This design was run with modified .lib files in place of the original ASAP7 PDK's. Gate delays, capacitances and power were changed (see the excerpt below), so these are not the results of the original ASAP7. The PDK's .lef, .gds and wire RC files are unchanged.

[src/rtl/alu_if.sv]
// Operand/opcode bundle into the ALU and registered result/flags back out.
// Latency: none (wires only); the ALU behind it registers in one cycle.
// Backpressure: none; one operation is presented and accepted every cycle.
interface alu_if #(
  parameter int WIDTH = 4
);
  logic [WIDTH-1:0] a;
  logic [WIDTH-1:0] b;
  logic [2:0]       sel;
  logic [WIDTH-1:0] result;
  logic             carry;
  logic             zero;

  // Requester drives operands/opcode and observes result and flags.
  modport master (
    output a, b, sel,
    input  result, carry, zero
  );

  // The ALU samples operands/opcode and drives result and flags.
  modport slave (
    input  a, b, sel,
    output result, carry, zero
  );
endinterface

[src/rtl/alu.sv]
// Registered unsigned ALU: ADD/SUB/AND/OR/XOR/NOT/SHL/SHR with carry and zero flags.
// Latency: 1 cycle from sampled operands to result/carry/zero.
// Backpressure: none; accepts a new operation on every clock, no enable.
module alu #(
  parameter int WIDTH = 4
) (
  input  logic  clk,
  input  logic  rst,
  alu_if.slave  bus
);

  localparam logic [2:0] OP_ADD = 3'b000;
  localparam logic [2:0] OP_SUB = 3'b001;
  localparam logic [2:0] OP_AND = 3'b010;
  localparam logic [2:0] OP_OR  = 3'b011;
  localparam logic [2:0] OP_XOR = 3'b100;
  localparam logic [2:0] OP_NOT = 3'b101;
  localparam logic [2:0] OP_SHL = 3'b110;
  localparam logic [2:0] OP_SHR = 3'b111;

  // One extra bit holds the carry-out of ADD and the borrow of SUB.
  logic [WIDTH:0]   sum_ext;
  logic [WIDTH:0]   diff_ext;
  logic [WIDTH-1:0] nxt_result;
  logic             nxt_carry;

  assign sum_ext  = {1'b0, bus.a} + {1'b0, bus.b};
  assign diff_ext = {1'b0, bus.a} - {1'b0, bus.b};

  // Select the next result and carry for the current opcode.
  always_comb begin
    nxt_result = '0;
    nxt_carry  = 1'b0;
    case (bus.sel)
      OP_ADD: begin
        nxt_result = sum_ext[WIDTH-1:0];
        nxt_carry  = sum_ext[WIDTH];
      end
      OP_SUB: begin
        // Top bit of the widened difference is set exactly when a < b.
        nxt_result = diff_ext[WIDTH-1:0];
        nxt_carry  = diff_ext[WIDTH];
      end
      OP_AND: nxt_result = bus.a & bus.b;
      OP_OR:  nxt_result = bus.a | bus.b;
      OP_XOR: nxt_result = bus.a ^ bus.b;
      OP_NOT: nxt_result = ~bus.a;
      OP_SHL: begin
        nxt_result = {bus.a[WIDTH-2:0], 1'b0};
        nxt_carry  = bus.a[WIDTH-1];
      end
      OP_SHR: begin
        nxt_result = {1'b0, bus.a[WIDTH-1:1]};
        nxt_carry  = bus.a[0];
      end
      default: begin
        nxt_result = '0;
        nxt_carry  = 1'b0;
      end
    endcase
  end

  // Register result and flags; zero tracks the freshly computed result, reset wins.
  always_ff @(posedge clk) begin
    if (rst) begin
      bus.result <= '0;
      bus.carry  <= 1'b0;
      bus.zero   <= 1'b1;
    end else begin
      bus.result <= nxt_result;
      bus.carry  <= nxt_carry;
      bus.zero   <= (nxt_result == '0);
    end
  end

endmodule

[src/flat_wrapper.sv]
// flat-port wrapper written by rule: the top's interface ports become plain ports
module alu_flat 
#(
  parameter int WIDTH = 4
)
  (clk, rst, bus_a, bus_b, bus_sel, bus_result, bus_carry, bus_zero);
  alu_if #(.WIDTH(WIDTH)) bus_i ();
  input  logic clk;
  input  logic rst;
  input wire logic [$bits(bus_i.a)-1:0] bus_a;
  input wire logic [$bits(bus_i.b)-1:0] bus_b;
  input wire logic [$bits(bus_i.sel)-1:0] bus_sel;
  output wire logic [$bits(bus_i.result)-1:0] bus_result;
  output wire logic [$bits(bus_i.carry)-1:0] bus_carry;
  output wire logic [$bits(bus_i.zero)-1:0] bus_zero;
  assign bus_i.a = bus_a;
  assign bus_i.b = bus_b;
  assign bus_i.sel = bus_sel;
  assign bus_result = bus_i.result;
  assign bus_carry = bus_i.carry;
  assign bus_zero = bus_i.zero;
  alu #(.WIDTH(WIDTH)) u_core (.clk(clk), .rst(rst), .bus(bus_i));
endmodule
[config.mk]
export PLATFORM = asap7
export DESIGN_NAME = alu_flat
export DESIGN_NICKNAME = d
export VERILOG_FILES = /design/src/rtl/alu_if.sv /design/src/rtl/alu.sv /design/src/flat_wrapper.sv
export SDC_FILE = /design/constraint.sdc
export NUM_CORES = 1
export LEC_CHECK = 0
export BC_NLDM_LIB_FILES = /design/modified/asap7sc7p5t_AO_RVT_FF_nldm_211120.lib /design/modified/asap7sc7p5t_INVBUF_RVT_FF_nldm_220122.lib /design/modified/asap7sc7p5t_OA_RVT_FF_nldm_211120.lib /design/modified/asap7sc7p5t_SIMPLE_RVT_FF_nldm_211120.lib /design/modified/asap7sc7p5t_SEQ_RVT_FF_nldm_220123.lib
export BUFFER_PORTS_ARGS = -buffer_cell BUFx2_ASAP7_75t_R
export CAP_MARGIN = 30
export CORE_ASPECT_RATIO = 0.9
export CORE_MARGIN = 1.2
export CORE_UTILIZATION = 54
export CORNER = BC
export DETAILED_ROUTE_END_ITERATION = 8
export PLACE_DENSITY = 0.8
export SLEW_MARGIN = 20
export SYNTH_ARGS = -nofsm -noshare
export SYNTH_HDL_FRONTEND = slang
export SYNTH_SLANG_ARGS = --single-unit
[constraint.sdc]
# times in ps, capacitances in fF
create_clock -name clk -period 340 [get_ports clk]
set_input_delay 51 -clock clk [delete_from_list [all_inputs] [get_ports clk]]
set_output_delay 51 -clock clk [all_outputs]
set_load 1 [all_outputs]
[asap7_excerpts/config.mk]
# Excerpt of asap7/config.mk
# The design's config.mk overrides what is set with ?=.
export DONT_USE_CELLS          = *x1p*_ASAP7* *xp*_ASAP7*
export DONT_USE_CELLS          += SDF* ICG*
export MIN_ROUTING_LAYER       ?= M2
export MIN_CLK_ROUTING_LAYER   ?= M4
export MAX_ROUTING_LAYER       ?= M7
[asap7_excerpts/tech.lef]
# Excerpt of asap7/lef/asap7_tech_1x_201209.lef
LAYER M2
  TYPE ROUTING ;
  DIRECTION HORIZONTAL ;
  WIDTH 0.018 ;
  PITCH 0.045 0.036 ;
END M2
LAYER M3
  TYPE ROUTING ;
  DIRECTION VERTICAL ;
  PITCH 0.036 ;
  WIDTH 0.018 ;
END M3
LAYER M4
  TYPE ROUTING ;
  DIRECTION HORIZONTAL ;
  PITCH 0.048 ;
  WIDTH 0.024 ;
END M4
LAYER M5
  TYPE ROUTING ;
  DIRECTION VERTICAL ;
  PITCH 0.048 ;
  WIDTH 0.024 ;
END M5
LAYER M6
  TYPE ROUTING ;
  DIRECTION HORIZONTAL ;
  PITCH 0.064 ;
  WIDTH 0.032 ;
END M6
LAYER M7
  TYPE ROUTING ;
  DIRECTION VERTICAL ;
  PITCH 0.064 ;
  WIDTH 0.032 ;
  TYPE ROUTING ;
  DIRECTION VERTICAL ;
END M7
# Excerpt of asap7/lef/asap7sc7p5t_28_R_1x_220121a.lef
SITE asap7sc7p5t
  CLASS CORE ;
  SIZE 0.054 BY 0.270 ;
END asap7sc7p5t
[asap7_excerpts/setRC.tcl]
# Excerpt of asap7/setRC.tcl
# Resistance in kohm and capacitance in fF, per um of wire. Final timing uses extracted values instead.
set_layer_rc -layer M2 -resistance 4.62311E-02 -capacitance 1.84542E-01
set_layer_rc -layer M3 -resistance 3.63251E-02 -capacitance 1.53955E-01
set_layer_rc -layer M4 -resistance 2.03083E-02 -capacitance 1.89434E-01
set_layer_rc -layer M5 -resistance 1.93005E-02 -capacitance 1.71593E-01
set_layer_rc -layer M6 -resistance 1.18619E-02 -capacitance 1.76146E-01
set_layer_rc -layer M7 -resistance 1.25311E-02 -capacitance 1.47030E-01
set_wire_rc -signal -resistance 3.23151E-02 -capacitance 1.73323E-01
set_wire_rc -clock -resistance 5.13971E-02 -capacitance 1.44549E-01
[asap7_excerpts/modified/cells.lib]
/* Modified .lib (not the original ASAP7 values) */
/* Excerpt of the modified library that the flow read. It holds, for a selection of cell families,
   the type with the most total area after synthesis of the first run. It also covers part of the
   worst setup path after layout of the first run. Some of that path's arcs have their delay table,
   with only the index points near the path's slews and loads. Of an arc's conditions, only those
   that set its delay on the path are kept. The other tables are samples, cut to their first index
   points. Units and nominal conditions, the same in each file, are given once. Everything else is
   left out. */
/* /design/modified/asap7sc7p5t_AO_RVT_FF_nldm_211120.lib (modified) */
library (asap7sc7p5t_AO_RVT_FF_nldm_211120) {
  delay_model : table_lookup;
  capacitive_load_unit (1,ff);
  leakage_power_unit : "1pW";
  time_unit : "1ps";
  voltage_unit : "1V";
  nom_voltage : 0.77;
  lu_table_template (delay_template_7x7_x1) {
    variable_1 : input_net_transition;
    variable_2 : total_output_net_capacitance;
  }
  cell (AO21x1_ASAP7_75t_R) {
    area : 0.08748;
    leakage_power () {
      value : 49.2091;
    }
    pin (Y) {
      direction : output;
      function : "(A1 * A2) + (B)";
      max_capacitance : 46.08;
    }
    pin (A1) {
      direction : input;
      capacitance : 0.843211;
    }
    pin (A2) {
      direction : input;
      capacitance : 0.862475;
    }
    pin (B) {
      direction : input;
      capacitance : 0.86287;
    }
  }
  cell (AOI211x1_ASAP7_75t_R) {
    area : 0.17496;
    pin (Y) {
      direction : output;
      function : "(!A1 * !B * !C) + (!A2 * !B * !C)";
      max_capacitance : 46.08;
      timing () {
        related_pin : "A2";
        timing_sense : negative_unate;
        timing_type : combinational;
        cell_rise (delay_template_7x7_x1) {
          index_1 ("5, 10, 20");
          index_2 ("0.72, 1.44, 2.88");
          values ( \
            "8.21725, 10.675, 15.4739", \
            "9.03947, 11.5224, 16.3576", \
            "10.197, 12.9272, 17.8901" \
          );
        }
      }
    }
    pin (A1) {
      direction : input;
      capacitance : 1.24545;
    }
    pin (A2) {
      direction : input;
      capacitance : 1.35592;
    }
    pin (B) {
      direction : input;
      capacitance : 1.3261;
    }
    pin (C) {
      direction : input;
      capacitance : 1.44116;
    }
  }
}
/* /design/modified/asap7sc7p5t_INVBUF_RVT_FF_nldm_220122.lib (modified) */
library (asap7sc7p5t_INVBUF_RVT_FF_nldm_211120) {
  lu_table_template (delay_template_7x7_x1) {
    variable_1 : input_net_transition;
    variable_2 : total_output_net_capacitance;
  }
  power_lut_template (power_template_7x7_x1) {
    variable_1 : input_transition_time;
    variable_2 : total_output_net_capacitance;
  }
  cell (BUFx2_ASAP7_75t_R) {
    area : 0.0729;
    pin (Y) {
      direction : output;
      function : "A";
      max_capacitance : 92.16;
      timing () {
        related_pin : "A";
        timing_sense : positive_unate;
        timing_type : combinational;
        cell_rise (delay_template_7x7_x1) {
          index_1 ("5, 10, 20");
          index_2 ("1.44, 2.88");
          values ( \
            "15.5279, 18.3264", \
            "17.3938, 20.1851", \
            "20.7003, 23.4742" \
          );
        }
      }
    }
    pin (A) {
      direction : input;
      capacitance : 0.68091;
    }
  }
  cell (BUFx3_ASAP7_75t_R) {
    area : 0.08748;
    leakage_power () {
      value : 46.9674;
    }
    pin (Y) {
      direction : output;
      function : "A";
      max_capacitance : 92.16;
    }
    pin (A) {
      direction : input;
      capacitance : 0.818345;
    }
  }
  cell (INVx1_ASAP7_75t_R) {
    area : 0.04374;
    leakage_power () {
      value : 24.4622;
    }
    pin (Y) {
      direction : output;
      function : "!A";
      max_capacitance : 46.08;
      timing () {
        related_pin : "A";
        timing_sense : negative_unate;
        timing_type : combinational;
        cell_fall (delay_template_7x7_x1) {
          index_1 ("5, 10, 20, 40, 80");
          index_2 ("0.72, 1.44, 2.88, 5.76, 11.52");
          values ( \
            "3.70791, 5.03924, 7.68619, 12.9554, 23.467", \
            "4.66924, 6.27, 8.98206, 14.1999, 24.692", \
            "5.87871, 8.02656, 11.3435, 16.7869, 27.204", \
            "7.38731, 10.2832, 14.7685, 21.5274, 32.3165", \
            "9.16882, 13.0548, 18.9766, 28.1453, 41.8976" \
          );
        }
      }
      internal_power () {
        related_pin : "A";
        rise_power (power_template_7x7_x1) {
          index_1 ("5, 10, 20");
          index_2 ("0.72, 1.44");
          values ( \
            "0.185776, 0.191332", \
            "0.17887, 0.182214", \
            "0.181282, 0.182589" \
          );
        }
      }
    }
    pin (A) {
      direction : input;
      capacitance : 0.854645;
    }
  }
}
/* /design/modified/asap7sc7p5t_OA_RVT_FF_nldm_211120.lib (modified) */
library (asap7sc7p5t_OA_RVT_FF_nldm_211120) {
  lu_table_template (delay_template_7x7_x1) {
    variable_1 : input_net_transition;
    variable_2 : total_output_net_capacitance;
  }
  cell (OA211x2_ASAP7_75t_R) {
    area : 0.11664;
    leakage_power () {
      value : 58.2311;
    }
    pin (Y) {
      direction : output;
      function : "(A1 * B * C) + (A2 * B * C)";
      max_capacitance : 92.16;
      timing () {
        related_pin : "A1";
        timing_sense : positive_unate;
        timing_type : combinational;
        cell_rise (delay_template_7x7_x1) {
          index_1 ("5, 10, 20");
          index_2 ("1.44, 2.88, 5.76");
          values ( \
            "19.9398, 22.9108, 27.8178", \
            "21.4021, 24.2745, 29.2051", \
            "24.2175, 27.1597, 32.0717" \
          );
        }
      }
    }
    pin (A1) {
      direction : input;
      capacitance : 0.514108;
    }
    pin (A2) {
      direction : input;
      capacitance : 0.541898;
    }
    pin (B) {
      direction : input;
      capacitance : 0.415166;
    }
    pin (C) {
      direction : input;
      capacitance : 0.424898;
    }
  }
}
/* /design/modified/asap7sc7p5t_SIMPLE_RVT_FF_nldm_211120.lib (modified) */
library (asap7sc7p5t_SIMPLE_RVT_FF_nldm_250407) {
  lu_table_template (delay_template_7x7) {
    variable_1 : input_net_transition;
    variable_2 : total_output_net_capacitance;
  }
  power_lut_template (power_template_7x7) {
    variable_1 : input_transition_time;
    variable_2 : total_output_net_capacitance;
  }
  cell (AND2x2_ASAP7_75t_R) {
    area : 0.08748;
    cell_leakage_power : 33.8141;
    leakage_power () {
      value : 33.8141;
    }
    pin (Y) {
      direction : output;
      function : "(A * B)";
      max_capacitance : 92.16;
    }
    pin (A) {
      direction : input;
      capacitance : 0.718219;
    }
    pin (B) {
      direction : input;
      capacitance : 0.732804;
    }
  }
  cell (AND4x2_ASAP7_75t_R) {
    area : 0.11664;
    pin (Y) {
      direction : output;
      function : "(A * B * C * D)";
      max_capacitance : 92.16;
      timing () {
        related_pin : "D";
        timing_sense : positive_unate;
        timing_type : combinational;
        cell_rise (delay_template_7x7) {
          index_1 ("5, 10");
          index_2 ("1.44, 2.88");
          values ( \
            "33.6526, 37.8418", \
            "34.4517, 38.641" \
          );
        }
      }
    }
    pin (A) {
      direction : input;
      capacitance : 0.834197;
    }
    pin (B) {
      direction : input;
      capacitance : 0.779325;
    }
    pin (C) {
      direction : input;
      capacitance : 0.776436;
    }
    pin (D) {
      direction : input;
      capacitance : 0.798954;
    }
  }
  cell (FAx1_ASAP7_75t_R) {
    area : 0.20412;
    cell_leakage_power : 74.1693;
    leakage_power () {
      value : 74.1693;
    }
    pin (CON) {
      direction : output;
      function : "(!A * !B) + (!A * !CI) + (!B * !CI)";
      max_capacitance : 46.08;
      timing () {
        related_pin : "B";
        timing_sense : negative_unate;
        timing_type : combinational;
        when : "(!A * CI)";
        cell_rise (delay_template_7x7) {
          index_1 ("20, 40, 80");
          index_2 ("0.72, 1.44");
          values ( \
            "25.237, 30.3353", \
            "32.0899, 38.1144", \
            "41.5193, 49.2843" \
          );
        }
      }
      timing () {
        related_pin : "CI";
        timing_sense : negative_unate;
        timing_type : combinational;
        when : "(!A * B)";
        cell_rise (delay_template_7x7) {
          index_1 ("10, 20, 40");
          index_2 ("1.44, 2.88");
          values ( \
            "24.6378, 34.6274", \
            "28.6519, 38.6518", \
            "36.3756, 46.9702" \
          );
        }
      }
      internal_power () {
        related_pin : "CI";
        rise_power (power_template_7x7) {
          index_1 ("5, 10, 20");
          index_2 ("0.72, 1.44, 2.88");
          values ( \
            "0.586348, 0.590386, 0.593361", \
            "0.577719, 0.584052, 0.589521", \
            "0.564142, 0.573378, 0.582338" \
          );
        }
      }
    }
    pin (SN) {
      direction : output;
      function : "(A * B * !CI) + (A * !B * CI) + (!A * B * CI) + (!A * !B * !CI)";
      max_capacitance : 46.08;
    }
    pin (A) {
      direction : input;
      capacitance : 2.81973;
    }
    pin (B) {
      direction : input;
      capacitance : 3.09393;
    }
    pin (CI) {
      direction : input;
      capacitance : 2.27878;
    }
  }
  cell (NAND2x1_ASAP7_75t_R) {
    area : 0.08748;
    cell_leakage_power : 29.9393;
    leakage_power () {
      value : 29.9393;
    }
    pin (Y) {
      direction : output;
      function : "(!A) + (!B)";
      max_capacitance : 46.08;
      timing () {
        related_pin : "A";
        timing_sense : negative_unate;
        timing_type : combinational;
        cell_rise (delay_template_7x7) {
          index_1 ("5, 10");
          index_2 ("0.72, 1.44");
          values ( \
            "6.4366, 8.09848", \
            "7.797, 9.46881" \
          );
        }
      }
    }
    pin (A) {
      direction : input;
      capacitance : 1.26241;
    }
    pin (B) {
      direction : input;
      capacitance : 1.26424;
    }
  }
  cell (NOR2x1_ASAP7_75t_R) {
    area : 0.08748;
    cell_leakage_power : 25.2301;
    leakage_power () {
      value : 25.2301;
    }
    pin (Y) {
      direction : output;
      function : "(!A * !B)";
      max_capacitance : 46.08;
      timing () {
        related_pin : "B";
        timing_sense : negative_unate;
        timing_type : combinational;
        cell_fall (delay_template_7x7) {
          index_1 ("40, 80");
          index_2 ("0.72, 1.44");
          values ( \
            "10.5604, 13.7911", \
            "13.4584, 17.7089" \
          );
        }
      }
    }
    pin (A) {
      direction : input;
      capacitance : 1.13302;
    }
    pin (B) {
      direction : input;
      capacitance : 1.14836;
    }
  }
  cell (OR3x1_ASAP7_75t_R) {
    area : 0.08748;
    cell_leakage_power : 26.9385;
    leakage_power () {
      value : 26.9385;
    }
    pin (Y) {
      direction : output;
      function : "(A) + (B) + (C)";
      max_capacitance : 46.08;
      timing () {
        related_pin : "A";
        timing_sense : positive_unate;
        timing_type : combinational;
        cell_rise (delay_template_7x7) {
          index_1 ("5, 10");
          index_2 ("0.72, 1.44, 2.88");
          values ( \
            "11.5832, 13.9967, 18.5203", \
            "13.215, 15.6315, 20.1638" \
          );
        }
      }
    }
    pin (A) {
      direction : input;
      capacitance : 0.738675;
    }
    pin (B) {
      direction : input;
      capacitance : 0.692901;
    }
    pin (C) {
      direction : input;
      capacitance : 0.730283;
    }
  }
  cell (XNOR2x2_ASAP7_75t_R) {
    area : 0.16038;
    cell_leakage_power : 57.1151;
    leakage_power () {
      value : 57.1151;
    }
    pin (Y) {
      direction : output;
      function : "(A * B) + (!A * !B)";
      max_capacitance : 92.16;
      timing () {
        related_pin : "A";
        timing_sense : non_unate;
        timing_type : combinational;
        cell_rise (delay_template_7x7) {
          index_1 ("5, 10, 20");
          index_2 ("1.44, 2.88");
          values ( \
            "18.8691, 20.9325", \
            "19.9205, 21.9888", \
            "21.7607, 23.8263" \
          );
        }
      }
    }
    pin (A) {
      direction : input;
      capacitance : 1.33116;
    }
    pin (B) {
      direction : input;
      capacitance : 1.24764;
    }
  }
}
/* /design/modified/asap7sc7p5t_SEQ_RVT_FF_nldm_220123.lib (modified) */
library (asap7sc7p5t_SEQ_RVT_FF_nldm_220123) {
  lu_table_template (delay_template_7x7) {
    variable_1 : input_net_transition;
    variable_2 : total_output_net_capacitance;
  }
  power_lut_template (passive_power_template_7x1) {
    variable_1 : input_transition_time;
  }
  cell (DFFHQNx1_ASAP7_75t_R) {
    area : 0.2916;
    leakage_power () {
      value : 67.8141;
    }
    pin (QN) {
      direction : output;
      function : "IQN";
      max_capacitance : 46.08;
      timing () {
        related_pin : "CLK";
        timing_sense : non_unate;
        timing_type : rising_edge;
        cell_rise (delay_template_7x7) {
          index_1 ("5, 10");
          index_2 ("0.72, 1.44");
          values ( \
            "24.6411, 27.0729", \
            "25.7893, 28.1921" \
          );
        }
      }
    }
    pin (CLK) {
      direction : input;
      capacitance : 0.563771;
      internal_power () {
        when : "(!D * !QN)";
        fall_power (passive_power_template_7x1) {
          index_1 ("5, 10, 20");
          values ( \
            "1.11681, 1.10779, 1.09977" \
          );
        }
      }
    }
    pin (D) {
      direction : input;
      capacitance : 0.671058;
    }
    ff (IQN,IQNN) {
      clocked_on : "CLK";
      next_state : "!D";
    }
  }
}
# results with the modified .lib
# After elaboration in Yosys (flattened, before gate mapping)
# Index checks and enable logic that the tools add are counted.
[classes]
reduce_logical = 2
n_bitwise = 4
n_mux = 2
n_addsub = 2
eq_ne = 7
[op_table]
columns = ["op", "count"]
rows = [
  ["case mux 4 bit (8 select lines)", 1],
  ["equality test 3 bit, second input constant", 4],
  ["equality test 3 x 2 -> 1 bit, second input constant", 2],
  ["adder 4 x 4 -> 5 bit", 1],
  ["subtractor 4 x 4 -> 5 bit", 1],
  ["bitwise AND 4 bit", 1],
  ["zero test 4 bit", 1],
  ["NOT 4 bit", 1],
  ["OR 4 bit", 1],
  ["case mux 1 bit (4 select lines)", 1],
  ["bitwise XOR 4 bit", 1],
  ["equality test 3 x 1 -> 1 bit, second input constant", 1],
  ["zero test 3 bit", 1],
]
[word_totals]
regBits = 6
input_bits = 13
output_inout_bits = 6

# Depth between registers and ports, before layout
# Gate-level depths: netlist of the first run.
[depth]
depth_word = 3
mapped_depth = 11

# Worst setup path after synthesis of the first run
# No wires, ideal clock.
[synth_path]
path_kind = "input to register"
start = "in bus_b[0]"
end = "reg u_core.bus.zero (netlist name)"
required_time_ps = 329.2
arrival_time_ps = 289.3
path_slack_ps = 39.9
setup_time_ps = 10.8
path_stages = 11
cell_sequence = "BUFx3 NAND2x1 FAx1 INVx1 FAx1 FAx1 NOR2x1 AO21x1 AOI211x1 AO21x1 AND4x2"
[synth_between]
elab_chain_len = 3
word_cells_on_any_way = 7
[synth_lines]
columns = ["item", "line", "rtl"]
rows = [
  ["from (decl)", "flat_wrapper.sv:11", "input wire logic [$bits(bus_i.b)-1:0] bus_b;"],
  ["subtractor 4 x 4 -> 5 bit, or another cell as far along", "alu.sv:28", "assign diff_ext = {1'b0, bus.a} - {1'b0, bus.b};"],
  ["case mux 4 bit (8 select lines) *", "alu.sv:34", "case (bus.sel)"],
  ["zero test 4 bit *", "alu.sv:72", "bus.zero <= (nxt_result == '0);"],
]
# Mark *: on every way between the ends. The rest lies on a longest branch, timed or not.
# A chain may end at the register's enable or synchronous reset.

# Worst setup path in the final report of the first run
[layout_path]
start = "in bus_a[1]"
end = "reg u_core.bus.zero (netlist name)"
[layout_between]
elab_chain_len = 3
word_cells_on_any_way = 8
[layout_lines]
columns = ["item", "line", "rtl"]
rows = [
  ["from (decl)", "flat_wrapper.sv:10", "input wire logic [$bits(bus_i.a)-1:0] bus_a;"],
  ["subtractor 4 x 4 -> 5 bit, or another cell as far along", "alu.sv:28", ""],
  ["case mux 4 bit (8 select lines) *", "alu.sv:34", ""],
  ["zero test 4 bit *", "alu.sv:72", ""],
]
# Marks and branches as above.

# The excerpt's cells in the synthesized netlist of the first run
[synth_cells_by_type]
columns = ["lib_cell", "count", "area_um2"]
rows = [
  ["DFFHQNx1", 6, 1.750],
  ["INVx1", 19, 0.831],
  ["FAx1", 4, 0.816],
  ["AO21x1", 9, 0.787],
  ["AND2x2", 8, 0.700],
  ["OA211x2", 5, 0.583],
  ["NAND2x1", 6, 0.525],
  ["NOR2x1", 5, 0.437],
  ["AOI211x1", 2, 0.350],
  ["XNOR2x2", 2, 0.321],
  ["BUFx3", 3, 0.262],
  ["BUFx2", 3, 0.219],
  ["OR3x1", 2, 0.175],
  ["AND4x2", 1, 0.117],
  ["types not in the excerpt (17)", 29, 3.587],
  ["total", 104, 11.460],
]

# Slew, load and delay along the final worst setup path of the first run
# Extracted parasitics: loads include the wires, and delays are computed at the effective capacitance, not at the whole load.
[layout_path_start]
path_kind = "input to register"
port_arrival_ps = 51.0
[layout_arcs]
columns = ["lib_cell", "arc", "edge_in_out", "wire_delay_in_ps", "input_transition_ps", "output_load_fF", "arc_delay_ps", "out_arrival_ps"]
rows = [
  ["BUFx2", "A->Y", "rise->rise", 0.1, 0.2, 1.88, 14.5, 65.6],
  ["INVx1", "A->Y", "rise->fall", 0.1, 10.7, 5.92, 14.4, 80.1],
  ["FAx1", "B->CON", "fall->rise", 0.4, 25.7, 0.89, 28.5, 108.9],
  ["INVx1", "A->Y", "rise->fall", 0.0, 37.3, 2.36, 12.6, 121.6],
  ["FAx1", "CI->CON", "fall->rise", 0.2, 16.3, 2.45, 34.1, 155.9],
  ["FAx1", "CI->SN", "rise->rise", 0.2, 56.3, 1.31, 58.0, 214.1],
  ["NOR2x1", "B->Y", "rise->fall", 0.1, 51.7, 0.91, 12.3, 226.5],
  ["AO21x1", "A2->Y", "fall->fall", 0.1, 17.3, 1.39, 16.3, 242.9],
  ["AOI211x1", "A2->Y", "fall->rise", 0.1, 9.7, 1.96, 13.2, 256.2],
  ["AO21x1", "A1->Y", "rise->rise", 0.1, 22.4, 0.85, 13.3, 269.6],
  ["AND4x2", "D->Y", "rise->rise", 0.0, 7.7, 0.73, 32.0, 301.6],
]
[layout_capture]
arrival_time_ps = 301.7
required_time_ps = 365.7
path_slack_ps = 64.1

# results with the modified .lib
==> metrics, run 1 <==
Clock Sinks=6; io pins=19; register bit total from synthesis=6; share of layout cells above drive strength 1=0.400; P&R area growth vs syn=16.8%; Worst-Margin Slew=59.1 ps; # diodes=0; gr ovfl total=0; first-pass GRT wire length=363 µm; FILL cells=124; Hold Path Class=in2reg; Main synth FF type=DFFHQNx1; Final Total Pwr=143 µW; Crit Path Category=in2reg; routability cong.=0.487; VDD IR-drop max=0.00366 V; number of port buffers=18; Initial Util=0.589; Multi-input gate area=8.08 µm²; Die Area=49.1 µm²; drt pass-1 iters=2; vias per cell=6.09; status=finished, final reports clean; post-cts resize count=0; wire per inst=1.40 µm; Critical Path, Cell by Cell=BUFx2, INVx1, FAx1, INVx1, FAx1, FAx1, NOR2x1, AO21x1, AOI211x1, AO21x1, AND4x2; Core Area=19.5 µm²; crit-path max FO=3; Synth Warn #=1; Setup Total Neg Slack=0 ps; H-tree Lvls=1; slew margin rel.=0.815; detailed-placement wirelength estimate=178 µm; Critical Path AT=302 ps; CTS buffer count=3; root buf cell=BUFx2; CP Capture Type=register; Synth cell types=31; DRT Wirelength=210 µm; CP delay by family, top=adder cells; Post-Synthesis Cells=104; ANT nets after route=0; CP Buf/Inv Count=3; CP required=366 ps; Final min period=276 ps; Longest Clk Path Bufs=2; Avg Inst Size Synth=0.110 µm²; Clk pin slew, worst setup/hold paths=11 ps; f_max=3620 MHz; post-synthesis sequential area ratio=0.153; via count=914; Final Hold Viols=0; max incr delay on CP=58 ps; Max-Cap Viols=0; Die Y=6.77 µm; PwrDens=10,700 nW/µm²; DR iter-0 viols=23; crit-path most repeated cell=FAx1; row cnt=15; setup bufs post-CTS=0; Net Count, Synth=121; Register Area=1.75 µm²; nets=139; die width=7.26 µm; Residual DRC=0; Final setup viols=0; kind of start point of the critical path=primary input; P_leak=3.67 nW; largest net degree at the start of global routing=16; Cell Area, Synth=11.5 µm²; vias in the first global route=874; slowest library cell on the worst path=FAx1; asr flop ratio synth=0; GR Util All Layers=0.0573; CTS tree=done; # hold bufs at CTS=0; max-slew violation count=0; Tcrit/Tclk final=0.812; RSZ-0062 raised after global routing=false
-- area by class of cell --
class / count / area share
timing repair buffer: 21 / 0.118
multi-input combinational: 70 / 0.603
tap: 30 / 0.0654
inverter: 20 / 0.0664
sequential: 6 / 0.131
clock buffer: 3 / 0.0163
-- synthesized netlist by cell type, types with 3 or more instances --
| master | number | share of area |
|---|---|---|
| FAx1 | 4 | 0.071 |
| AO32x1 | 4 | 0.041 |
| AND3x1 | 4 | 0.031 |
| NOR2x1 | 5 | 0.038 |
| OAI21x1 | 3 | 0.031 |
| INVx1 | 19 | 0.073 |
| AND2x2 | 8 | 0.061 |
| NAND2x1 | 6 | 0.046 |
| AO21x1 | 9 | 0.069 |
| BUFx2 | 3 | 0.019 |
| BUFx3 | 3 | 0.023 |
| DFFHQNx1 | 6 | 0.15 |
| OA211x2 | 5 | 0.051 |
-- worst paths after layout --
| check | start | to | slack (ps) | depth (start not counted) |
|---|---|---|---|---|
| setup / recovery | bus_a[1] | u_core.bus.zero | 64 | 11 |
| hold / removal | rst | u_core.bus.result[3] | 40 | 2 |
-- layout by cell type (no fill, tap or decap), types with 3 or more instances in the layout --
cell / synthesis / routed
DFFHQNx1: 6 / 6
FAx1: 4 / 4
OAI21x1: 3 / 3
AO32x1: 4 / 4
NAND2x1: 6 / 6
AND3x1: 4 / 4
AO21x1: 9 / 9
AND2x2: 8 / 8
BUFx2: 3 / 21
INVx1: 19 / 19
NOR2x1: 5 / 5
OA211x2: 5 / 5
BUFx3: 3 / 3
-- stage by stage --
step	instances	instance area [µm²]	hold WS [ps]	utilization	setup slack (ps)
6_report	150	13.4	40.1	0.688	64.1
5_1_grt	150	13.4	40.2	0.688	54.5
4_1_cts	150	13.4	40.0	0.688	63.7
3_5_place_dp	147	13.2	75.3	0.676	27.1
3_3_place_gp	147	13.2	75.1	0.676	32.7
2_1_floorplan	104	11.5	60.0	-	39.9
-- metal layers --
metal  track usage  routed length [µm]  vias to the layer above
M6               0                   0                        0
M1               -                   -                      376
M7               0                   0                        -
M4          0.0209                  25                       10
M5          0.0247                  10                        0
M3           0.112                  97                       61
M2           0.122                  76                      467
-- report_power, final --
group	switching (mW)	internal, mW	total (mW)
registers	0.000860	0.0464	0.0472
logic	0.0300	0.0364	0.0664
clock network	0.00973	0.0201	0.0299
total	0.0405	0.103	0.143
-- flip-flops by register name, indices dropped and copies added, names as in the netlist --
name	count
u_core.bus.result	4
u_core.bus.carry	1
u_core.bus.zero	1
-- cell families after synthesis --
family	Yosys count	share of synthesized area
xor+xnor	5	0.0712
compound gates	31	0.319
fa+ha+maj	6	0.0941
simple gates	28	0.220
flops	6	0.153
buf+inv	28	0.142
No activity file was read; power rests on OpenSTA's default activity.
==> run 2: changes to the inputs <==
clock period = 280 ps   (was 340 ps; I/O delays follow)
# results with the modified .lib
==> metrics, run 2 (synthesis results as in run 1) <==
status=finished, final reports clean; Final min period=262 ps; f_max=3820 MHz; routability cong.=0.481; # hold bufs at CTS=0; M2 wire length=70 µm; Final Hold Viols=0; slowest library cell on the worst path=FAx1; VDD IR-drop max=0.00615 V; WL M4=17 µm; Tcrit/Tclk final=0.936; Critical Path AT=288 ps; RSZ-0062 raised after global routing=false; DRT Wirelength=212 µm; Die Area=49.1 µm²; Clk pin slew, worst setup/hold paths=12 ps; Max-Cap Viols=0; detailed-placement wirelength estimate=184 µm; Core Area=19.5 µm²; FILL cells=118; Final Total Pwr=181 µW; Worst-Margin Slew=61.9 ps; vias per cell=5.96; Reg with most FFs=u_core.bus.result; CP Capture Type=register; slew margin rel.=0.807; biggest regs=u_core.bus.result: 4 flops, u_core.bus.carry: 1 flops, u_core.bus.zero: 1 flops; max incr delay on CP=53 ps; H-tree Lvls=1; max-slew violation count=0; Clock Sinks=6; first-pass GRT wire length=371 µm; CTS buffer count=3; max FFs per register=4; PwrDens=12,900 nW/µm²; Longest Clk Path Bufs=2; Residual DRC=0; nets=146; Die Y=6.77 µm; Final setup viols=0; kind of start point of the critical path=primary input; die width=7.26 µm; via count=935; wire per inst=1.35 µm; io pins=19; M3 WL=112 µm; share of layout cells above drive strength 1=0.441; CTS tree=done; gr ovfl total=0; row cnt=15; P_leak=3.87 nW; Critical Path, Cell by Cell=BUFx2, INVx1, FAx1, INVx1, FAx1, FAx1, NOR2x1, AO21x1, AOI211x1, AO21x1, AND4x2; most frequent cells in the layout=BUFx2, INVx1, BUFx3, AO21x1, AND2x2; root buf cell=BUFx2; setup bufs post-CTS=0; Register Area=1.75 µm²; Initial Util=0.589; vias in the first global route=980; hold path depth=2; Multi-input gate area=8.14 µm²; ANT nets after route=0; CP required=306 ps; Crit Path Category=in2reg; Hold Path Class=in2reg; GR Util All Layers=0.0580; most common cell after layout, fill and taps aside=BUFx2; number of port buffers=18; largest net degree at the start of global routing=16; design area=14.1 µm²; drt pass-1 iters=3; # diodes=0; post-cts resize count=0; Hold Slack=31.1 ps; crit-path max FO=2; area post-placement=13.8 µm²; final core utilization=0.722; DR iter-0 viols=31; P&R area growth vs syn=22.6%; crit-path most repeated cell=FAx1
run 2: worst paths after layout:
| path | from | to |
|---|---|---|
| setup / recovery | bus_a[1] | u_core.bus.zero |
| hold / removal | rst | u_core.bus.result[3] |
run 2: cell type report:
type,count,share of cell area
inverters,20,0.0633
multi-input cells,70,0.579
clock buffers,3,0.0156
repair buffers,28,0.156
flip-flops and latches,6,0.124
well taps,30,0.0622
run 2: stage by stage:
step,std cells,worst slack [ps],setup TNS [ps]
2_1_floorplan,104,-5.27,-5.27
3_3_place_gp,154,-16.6,-20.8
3_5_place_dp,154,-19.3,-26.3
4_1_cts,157,17.2,0
5_1_grt,157,7.59,0
6_report,157,17.9,0
run 2: power breakdown:
| part | switching (mW) | internal, mW |
|---|---|---|
| registers | 0.00105 | 0.0563 |
| clock network | 0.0123 | 0.0245 |
| logic | 0.0374 | 0.0493 |
| total | 0.0507 | 0.130 |
run 2: metal layers:
| metal | track usage | vias up | share of wire |
|---|---|---|---|
| M5 | 0.0201 | 0 | 0.047 |
| M2 | 0.108 | 479 | 0.33 |
| M6 | 0 | 0 | 0 |
| M1 | - | 389 | - |
| M3 | 0.132 | 53 | 0.53 |
| M4 | 0.0183 | 14 | 0.080 |
| M7 | 0 | - | 0 |
run 2: critical path: cells and delay by family:
family / cells / cell delay, ps
buf+inv: 3 / 40
compound gates: 3 / 44
simple gates: 2 / 45
fa+ha+maj: 3 / 116
==> run 3: changes to the inputs <==
CTS_CLUSTER_SIZE = 30   (was default)
SETUP_SLACK_MARGIN = 50.0   (was default)
# results with the modified .lib
==> metrics, run 3 (synthesis results as in run 1) <==
status=finished, final reports clean; nets=148; CP delay by family, top=adder cells; PwrDens=12,700 nW/µm²; VDD IR-drop max=0.00593 V; wire per inst=1.40 µm; Max-Cap Viols=0; share of layout cells above drive strength 1=0.465; routability cong.=0.481; CP Buf/Inv Count=3; gr ovfl total=0; M2 wire length=74 µm; GR Util All Layers=0.0608; total internal power=136 µW; Initial Util=0.589; drt pass-1 iters=4; Critical Path AT=275 ps; Hold Path Class=in2reg; detailed-placement wirelength estimate=184 µm; Clk pin slew, worst setup/hold paths=12 ps; vias in the first global route=976; Die Area=49.1 µm²; Final min period=249 ps; Final Total Pwr=187 µW; Final WS setup=30.6 ps; Place WS=-19.3 ps; H-tree Lvls=1; DR iter-0 viols=34; P&R area growth vs syn=28.6%; FILL cells=108; Longest Clk Path Bufs=2; number of port buffers=18; Clock Sinks=6; Cells after DPL=154; root buf cell=BUFx2; Critical Path, Cell by Cell=BUFx3, INVx2, FAx1, INVx1, FAx1, FAx1, NOR2x1, AO21x1, AOI211x1, AO21x1, AND4x2; crit-path most repeated cell=FAx1; CP required=306 ps; Die Y=6.77 µm; Clock Power Share=0.197; Final Hold Viols=0; first-pass GRT wire length=386 µm; slew margin rel.=0.807; Reg with most FFs=u_core.bus.result; ANT nets after route=0; Final setup viols=0; M3 WL=117 µm; largest net degree at the start of global routing=16; via count=972; biggest regs=u_core.bus.result: 4 flops, u_core.bus.carry: 1 flops, u_core.bus.zero: 1 flops; kind of start point of the critical path=primary input; Register Area=1.75 µm²; slowest library cell on the worst path=FAx1; Residual DRC=0; Hold Slack=31.1 ps; CTS tree=done; CP Capture Type=register; CTS buffer count=3; RSZ-0062 raised after global routing=true; Crit Path Category=in2reg; io pins=19; Layout Cells excl Fill=159; die width=7.26 µm; P_leak=4.15 nW; DRT Wirelength=222 µm; # diodes=0; crit-path max FO=2; max-slew violation count=0; f_max=4010 MHz; Multi-input gate area=8.14 µm²; max incr delay on CP=54 ps; Logic pwr share=0.497; most frequent cells in the layout=INVx1, BUFx2, BUFx3, AO21x1, AND2x2; Tcrit/Tclk final=0.891; WL M4=18 µm; vias per cell=6.11; Worst-Margin Slew=61.9 ps; Core Area=19.5 µm²; max FFs per register=4; Net Sw Frac=0.274; Reg power frac=0.307; row cnt=15; Sw Pwr=51.2 µW
-- run 3: cell count changes in the layout (fill, tap and decap cells not counted) --
cell,change
BUFx6f,+1
BUFx2,-4
INVx3,+1
INVx2,+1
BUFx12f,+2
INVx1,-2
BUFx3,+3
-- run 3: path summary, 6_finish.rpt --
kind / to / slack (ps) / from / cells after the start
max: u_core.bus.zero / 31 / bus_b[1] / 11
min: u_core.bus.result[3] / 31 / rst / 2
-- run 3: timing repair --
item,in CTS,in global routing
setup buffers,2,0
resized for setup,12,3
setup endpoints to repair,2,2
pin swaps,6,5
hold buffers,0,0
-- run 3: layout make-up --
| class | instances | share of cell area |
|---|---|---|
| Multi-Input combinational cell | 70 | 0.552 |
| Timing Repair Buffer | 30 | 0.192 |
| Sequential cell | 6 | 0.119 |
| Inverter | 20 | 0.0633 |
| Tap cell | 30 | 0.0593 |
| Clock buffer | 3 | 0.0148 |
-- run 3: per-stage QoR --
step | area [µm²] | setup TNS, ps | utilization
floorplan | 11.7 | -5.27 | -
global placement | 13.8 | -20.8 | 0.711
detailed placement | 13.8 | -26.3 | 0.711
CTS | 14.7 | 0 | 0.754
global route | 14.7 | 0 | 0.757
finish | 14.7 | 0 | 0.757
-- run 3: power by group through the flow --
stage	Clock [mW]	Combinational [mW]	Sequential, mW
2_1_floorplan	0	0.0674	0.0587
3_3_place_gp	0	0.0862	0.0587
3_5_place_dp	0	0.0869	0.0587
4_1_cts	0.0370	0.0924	0.0574
5_1_grt	0.0387	0.0962	0.0574
6_report	0.0368	0.0929	0.0573
-- run 3: layer usage --
layer  part of all wire  GRT usage
M2                 0.33      0.119
M6                    0          0
M4                0.081     0.0166
M7                    0          0
M3                 0.53      0.137
M5                0.054     0.0201
